$ cat config.mk
export PLATFORM = ihp-sg13g2
export DESIGN_NAME = parking_gate_arbiter
export DESIGN_NICKNAME = d
export VERILOG_FILES = /design/src/rtl/parking_gate_arbiter_pkg.sv /design/src/rtl/parking_gate_arbiter_timer.sv /design/src/rtl/parking_gate_arbiter.sv
export SDC_FILE = /design/constraint.sdc
export NUM_CORES = 1
export LEC_CHECK = 0
export BUFFER_PORTS_ARGS = -buffer_cell sg13g2_buf_2
export CORE_UTILIZATION = 45
export CTS_BUF_LIST = sg13g2_buf_16
export CTS_CLUSTER_DIAMETER = 80
export DETAILED_ROUTE_END_ITERATION = 6
export PLACE_DENSITY_LB_ADDON = 0.1
export SLEW_MARGIN = 10
export SYNTH_ARGS = -nofsm -noshare
export SYNTH_HDL_FRONTEND = slang
export SYNTH_SLANG_ARGS = --single-unit
$ cat constraint.sdc
create_clock -name i_clk -period 1.65 [get_ports i_clk]
set_input_delay 0.4125 -clock i_clk [delete_from_list [all_inputs] [get_ports i_clk]]
set_output_delay 0.4125 -clock i_clk [all_outputs]
set_load 0.02 [all_outputs]
$ cat src/rtl/parking_gate_arbiter_pkg.sv
// Shared definitions for the parking gate arbiter: FSM state encoding,
// lane identifiers and the timer width helper.
package parking_gate_arbiter_pkg;

    typedef enum logic [2:0] {
        ST_IDLE     = 3'd0,
        ST_AUTH     = 3'd1,
        ST_OPEN_IN  = 3'd2,
        ST_OPEN_OUT = 3'd3,
        ST_GUARD    = 3'd4
    } state_t;

    typedef enum logic {
        LANE_ENTRY = 1'b0,
        LANE_EXIT  = 1'b1
    } lane_t;

    // Width that holds the largest of the three timeouts.
    function automatic int timer_width(input int a, input int b, input int c);
        int m;
        m = a;
        if (b > m) m = b;
        if (c > m) m = c;
        return $clog2(m + 1);
    endfunction

    localparam int DEF_AUTH_CYCLES  = 200;
    localparam int DEF_OPEN_CYCLES  = 50;
    localparam int DEF_GUARD_CYCLES = 10;
    localparam int TMR_W = timer_width(DEF_AUTH_CYCLES, DEF_OPEN_CYCLES, DEF_GUARD_CYCLES);

endpackage

$ cat src/rtl/parking_gate_arbiter_timer.sv
// Loadable down-counter shared by the auth, open and guard timeouts.
// Loading N-1 makes o_expired rise in the Nth cycle after the load.
module parking_gate_arbiter_timer #(
    parameter int W = 8
) (
    input  logic         i_clk,
    input  logic         i_reset,
    input  logic         i_load,
    input  logic [W-1:0] i_load_val,
    output logic         o_expired
);

    logic [W-1:0] r_cnt;

    // Count down to zero and hold; a load always takes priority.
    always_ff @(posedge i_clk) begin
        if (i_reset) begin
            r_cnt <= '0;
        end else if (i_load) begin
            r_cnt <= i_load_val;
        end else if (r_cnt != '0) begin
            r_cnt <= r_cnt - 1'b1;
        end
    end

    assign o_expired = (r_cnt == '0);

endmodule

$ cat src/rtl/parking_gate_arbiter.sv
// Shared barrier gate sequencer: arbitrates entrance/exit lanes, drives
// password authentication for entries, times the open and guard windows
// and tracks lot occupancy.
//
//  state       | meaning
//  ------------+--------------------------------------------------------
//  ST_IDLE     | gate closed, arbitrating eligible lane requests
//  ST_AUTH     | waiting for the password verdict (entry only)
//  ST_OPEN_IN  | gate up for the entrance lane, waiting for the car
//  ST_OPEN_OUT | gate up for the exit lane, waiting for the car
//  ST_GUARD    | gate held closed after a pass before the next grant
module parking_gate_arbiter
    import parking_gate_arbiter_pkg::*;
#(
    parameter int CAPACITY     = 8,
    parameter int CNT_W        = 4,
    parameter int AUTH_CYCLES  = DEF_AUTH_CYCLES,
    parameter int OPEN_CYCLES  = DEF_OPEN_CYCLES,
    parameter int GUARD_CYCLES = DEF_GUARD_CYCLES
) (
    input  logic             i_clk,
    input  logic             i_reset,
    input  logic             i_entry_req,
    input  logic             i_exit_req,
    input  logic             i_auth_done,
    input  logic             i_auth_ok,
    input  logic             i_gate_clear,
    output logic             o_auth_start,
    output logic             o_gate_open,
    output logic             o_entry_grant,
    output logic             o_exit_grant,
    output logic             o_deny,
    output logic [CNT_W-1:0] o_occupancy,
    output logic             o_lot_full,
    output logic             o_lot_empty
);

    localparam int               TW    = timer_width(AUTH_CYCLES, OPEN_CYCLES, GUARD_CYCLES);
    localparam logic [CNT_W-1:0] CAP_V = CNT_W'(CAPACITY);
    localparam logic [TW-1:0]    LD_AUTH  = TW'(AUTH_CYCLES - 1);
    localparam logic [TW-1:0]    LD_OPEN  = TW'(OPEN_CYCLES - 1);
    localparam logic [TW-1:0]    LD_GUARD = TW'(GUARD_CYCLES - 1);

    state_t           r_state;
    state_t           w_state_nxt;
    lane_t            r_last_served;
    lane_t            w_served_nxt;
    logic [CNT_W-1:0] w_occ_nxt;
    logic             w_entry_ok;
    logic             w_exit_ok;
    logic             w_tmr_load;
    logic [TW-1:0]    w_tmr_val;
    logic             w_expired;

    parking_gate_arbiter_timer #(.W(TW)) u_timer (
        .i_clk      (i_clk),
        .i_reset    (i_reset),
        .i_load     (w_tmr_load),
        .i_load_val (w_tmr_val),
        .o_expired  (w_expired)
    );

    // Next-state, round-robin and occupancy update logic.
    always_comb begin
        w_state_nxt  = r_state;
        w_served_nxt = r_last_served;
        w_occ_nxt    = o_occupancy;
        w_entry_ok   = i_entry_req & ~o_lot_full;
        w_exit_ok    = i_exit_req & ~o_lot_empty;
        case (r_state)
            ST_IDLE: begin
                if (w_entry_ok && w_exit_ok) begin
                    w_state_nxt = (r_last_served == LANE_EXIT) ? ST_AUTH : ST_OPEN_OUT;
                end else if (w_entry_ok) begin
                    w_state_nxt = ST_AUTH;
                end else if (w_exit_ok) begin
                    w_state_nxt = ST_OPEN_OUT;
                end
            end
            ST_AUTH: begin
                if (i_auth_done) begin
                    w_state_nxt = i_auth_ok ? ST_OPEN_IN : ST_IDLE;
                end else if (w_expired) begin
                    w_state_nxt = ST_IDLE;
                end
            end
            ST_OPEN_IN: begin
                if (i_gate_clear || w_expired) begin
                    w_state_nxt  = ST_GUARD;
                    w_served_nxt = LANE_ENTRY;
                    if (i_gate_clear) w_occ_nxt = o_occupancy + CNT_W'(1);
                end
            end
            ST_OPEN_OUT: begin
                if (i_gate_clear || w_expired) begin
                    w_state_nxt  = ST_GUARD;
                    w_served_nxt = LANE_EXIT;
                    if (i_gate_clear) w_occ_nxt = o_occupancy - CNT_W'(1);
                end
            end
            ST_GUARD: begin
                if (w_expired) w_state_nxt = ST_IDLE;
            end
            default: w_state_nxt = ST_IDLE;
        endcase
    end

    // Reload the shared timer on every state entry with that state's window.
    always_comb begin
        w_tmr_load = (w_state_nxt != r_state);
        case (w_state_nxt)
            ST_AUTH:     w_tmr_val = LD_AUTH;
            ST_OPEN_IN,
            ST_OPEN_OUT: w_tmr_val = LD_OPEN;
            ST_GUARD:    w_tmr_val = LD_GUARD;
            default:     w_tmr_val = '0;
        endcase
    end

    // State, round-robin flag, occupancy and registered outputs.
    always_ff @(posedge i_clk) begin
        if (i_reset) begin
            r_state       <= ST_IDLE;
            r_last_served <= LANE_EXIT;
            o_auth_start  <= 1'b0;
            o_gate_open   <= 1'b0;
            o_entry_grant <= 1'b0;
            o_exit_grant  <= 1'b0;
            o_deny        <= 1'b0;
            o_occupancy   <= '0;
            o_lot_full    <= 1'b0;
            o_lot_empty   <= 1'b1;
        end else begin
            r_state       <= w_state_nxt;
            r_last_served <= w_served_nxt;
            o_auth_start  <= (r_state == ST_IDLE) && (w_state_nxt == ST_AUTH);
            o_deny        <= (r_state == ST_AUTH) && (w_state_nxt == ST_IDLE);
            o_entry_grant <= (w_state_nxt == ST_OPEN_IN);
            o_exit_grant  <= (w_state_nxt == ST_OPEN_OUT);
            o_gate_open   <= (w_state_nxt == ST_OPEN_IN) || (w_state_nxt == ST_OPEN_OUT);
            o_occupancy   <= w_occ_nxt;
            o_lot_full    <= (w_occ_nxt == CAP_V);
            o_lot_empty   <= (w_occ_nxt == '0);
        end
    end

endmodule

==> out/qor.csv <==
stage,metric,value,unit
timing,final_hold_viol_count,0,
global_routing,grt_pass1_vias,1032,
floorplanning,die_width,105.0,um
routing,dr_wl_metal4,154,um
placed_design,io_buffer_count,17,
min_path,hp-class,reg -> reg,
global_routing,grt_pass1_wl,6.091,mm
timing,slew_headroom,88.97,%
clocking,cts_sinks,22,
timing,setup-violations-final,0,
cells_and_area,multi_input_area,1052,um2
timing,post-route-period-util,84.66,%
floorplanning,io_pins,18,
placed_design,placed_area,2509,um2
clocking,cts_root_buf,buf_16,
routing,wl_per_cell,20.48,um
power,irDropWorstVdd,5.683,mV
cells_and_area,fill_cells,272,
routing,drc,0,
critical_path,end_kind,register,
critical_path,start_kind,register,
critical_path,crit_buf_inv,0,
cells_and_area,regArea,1078,um2
clocking,cts_tree,built,
cells_and_area,nNetsFinal,191,
floorplanning,start_util,46.55,%
synthesis,netlist_area,2204,um2
timing,rsz0062_at_grt,no,
routing,metal2_length,2.192,mm
timing,fin_crit,1397,ps
critical_path,worstPathMaxFanout,8,
global_routing,track_usage,5.215,%
critical_path,max_stage_delay,250,ps
cells_and_area,diodes,0,
synthesis,ys_warn_count,1,
synthesis,syn_area_per_cell,16.21,um2
timing,worstMarginPinSlew,276.6,ps
critical_path,reg2reg_depth,6,
placed_design,hpwl,2.931,mm
cells_and_area,drive_above_1_share,14.13,%
floorplanning,die-area,11020,um2
floorplanning,std_cell_rows,18,
synthesis,synth_cells,136,
critical_path,crit_type,reg -> reg,
routing,drt_wl_total,3.769,mm
routing,metal3WireLength,1.422,mm
timing,setup-tns-final,0,ps
critical_path,required,1650,ps
power,p_leak,137.0,nW
clocking,cts_buffers,5,
clocking,clk_pin_slew,20,ps
routing,drt-initial-drc-count,62,
critical_path,arrival,1390,ps
synthesis,ys_types,28,
global_routing,grt_max_degree,9,
synthesis,ys_ff_latch,22,
placed_design,dp.cells,177,
routing,vias,1045,
min_path,min_delay_path_depth,2,
critical_path,cp_slowest_cell,a22oi_1,
floorplanning,tap_cells,0,
run_status,status,completed,
timing,drv_fanout,0,
critical_path,worstSetupPathDepth,6,
timing,skew,1.521,ps
clocking,cts_hold_buf,0,
floorplanning,core,4736,um2
critical_path,critical-path-top-delay-family,simple AND/OR/NAND/NOR gates,
synthesis,ys.flop_type,dfrbpq_1,
cells_and_area,finalNonFillerCells,184,
critical_path,crit_path_cell_trace,nor2b_1 -> nor2b_1 -> a21oi_1 -> a22oi_1 -> nand2b_1 -> o21ai_1,
cells_and_area,syn_to_final_growth,24.61,%
synthesis,ys_seq_area_share,48.89,%
power,power.density,691.5,nW/um2
routing,firstDrtPassIters,4,
floorplanning,die_height,105.0,um
global_routing,antenna_found_initial,0,
critical_path,critPathMostFrequentCell,nor2b_1,
timing,fmax,0.7158,GHz
routing,viasPerCell,5.679,
run,cap_violations,0,
timing,slew_viol_final,0,
timing,fin_ws,253.0,ps
placed_design,detailedPlace.worstSlack,154.1,ps
global_routing,globalRouteOverflowTotal,0,
placed_design,gp_congestion,0.4701,
cells_and_area,design_area,2747,um2
clocking,postCtsSetupBuffers,0,
clocking,clk_latency,130,ps
routing,ant_nets,0,
clocking,cts_buffer_depth,2,
clocking,htreeDepth,2,
clocking,cts_resized,0,
cells by family (layout without fill, tap and decap cells):
group                     after synthesis  count (layout)  synth area share, %
other                                   1              22               0.3292
and+or+nand+nor                        67              67                29.06
AOI/OAI and AO/OA                      33              33                14.73
DFF                                    22              22                48.89
buffers and inverters                   7              34                3.045
xor gates and xnor gates                6               6                3.951
report_power, final:
part / switching [W] / internal, W
registers: 0.0000496 / 0.000830
clock network: 0.000162 / 0.000444
logic: 0.000227 / 0.000187
area by class of cell:
class	count	area share, %
clock inverters	2	0.3963
clock buffers	5	8.256
tie cells	22	5.812
multi-input cells	106	38.31
repair buffers	23	7.199
flip-flops and latches	22	39.23
inverters	4	0.7926
Yosys cell counts, types with 2 or more instances:
master / count / share of area, %
a21oi_1: 13 / 5.4
and2_1: 4 / 1.6
dfrbpq_1: 22 / 49
nor2b_1: 14 / 5.8
nand2b_1: 7 / 2.9
nor3_1: 7 / 2.9
nand2_1: 4 / 1.3
a221oi_1: 2 / 1.3
xnor2_1: 5 / 3.3
o21ai_1: 12 / 4.9
nor2_1: 11 / 3.6
a22oi_1: 4 / 2.0
a21o_1: 2 / 1.2
nor4_2: 2 / 2.0
nand3_1: 6 / 2.5
nand3b_1: 4 / 2.3
and3_1: 3 / 1.7
inv_1: 4 / 0.99
registers in the layout (all words and copies together) (netlist names):
register	flops
r_last_served	1
o_lot_full	1
o_entry_grant	1
o_exit_grant	1
o_deny	1
o_auth_start	1
o_lot_empty	1
u_timer.r_cnt	8
r_state	2
o_occupancy	4
o_gate_open	1
per-stage QoR:
stage | hold WS [ps] | util [%] | power [W]
2_1_floorplan | 298.2 | - | 0.001203
3_3_place_gp | 323.1 | 52.99 | 0.001289
3_5_place_dp | 337.5 | 52.99 | 0.001295
4_1_cts | 347.1 | 58.01 | 0.001915
5_1_grt | 371.9 | 58.01 | 0.001992
6_report | 347.3 | 58.01 | 0.001900
routing by layer:
layer	global-route usage, %	vias to the layer above	part of all wire (%)
Metal1	-	565	-
Metal2	14.52	443	58
Metal3	7.214	37	38
Metal4	0.08937	0	4.1
Metal5	0	-	0
worst paths after layout:
path                          from               end  slack [ps]
hold / removal    u_timer.r_cnt[7]  u_timer.r_cnt[7]         350
setup reg to reg       o_gate_open  u_timer.r_cnt[7]         250
hold reg to reg   u_timer.r_cnt[7]  u_timer.r_cnt[7]         350
setup / recovery       o_gate_open  u_timer.r_cnt[7]         250
layout by cell type (no fill, tap or decap), types with 2 or more instances in the layout:
| cell | n |
|---|---|
| a21o_1 | 2 |
| a21oi_1 | 13 |
| a221oi_1 | 2 |
| a22oi_1 | 4 |
| and2_1 | 4 |
| and3_1 | 3 |
| buf_1 | 6 |
| buf_16 | 5 |
| buf_2 | 17 |
| dfrbpq_1 | 22 |
| inv_1 | 6 |
| nand2_1 | 4 |
| nand2b_1 | 7 |
| nand3_1 | 6 |
| nand3b_1 | 4 |
| nor2_1 | 11 |
| nor2b_1 | 14 |
| nor3_1 | 7 |
| nor4_2 | 2 |
| o21ai_1 | 12 |
| tiehi | 22 |
| xnor2_1 | 5 |
worst min-delay path, delay by kind of cell, from the launching register on:
kind	cells	cell delay [ps]
AND/OR/NAND/NOR	1	50
flip-flops	1	190
AO/OA/AOI/OAI	1	60
(Power assumes the default switching activity.)
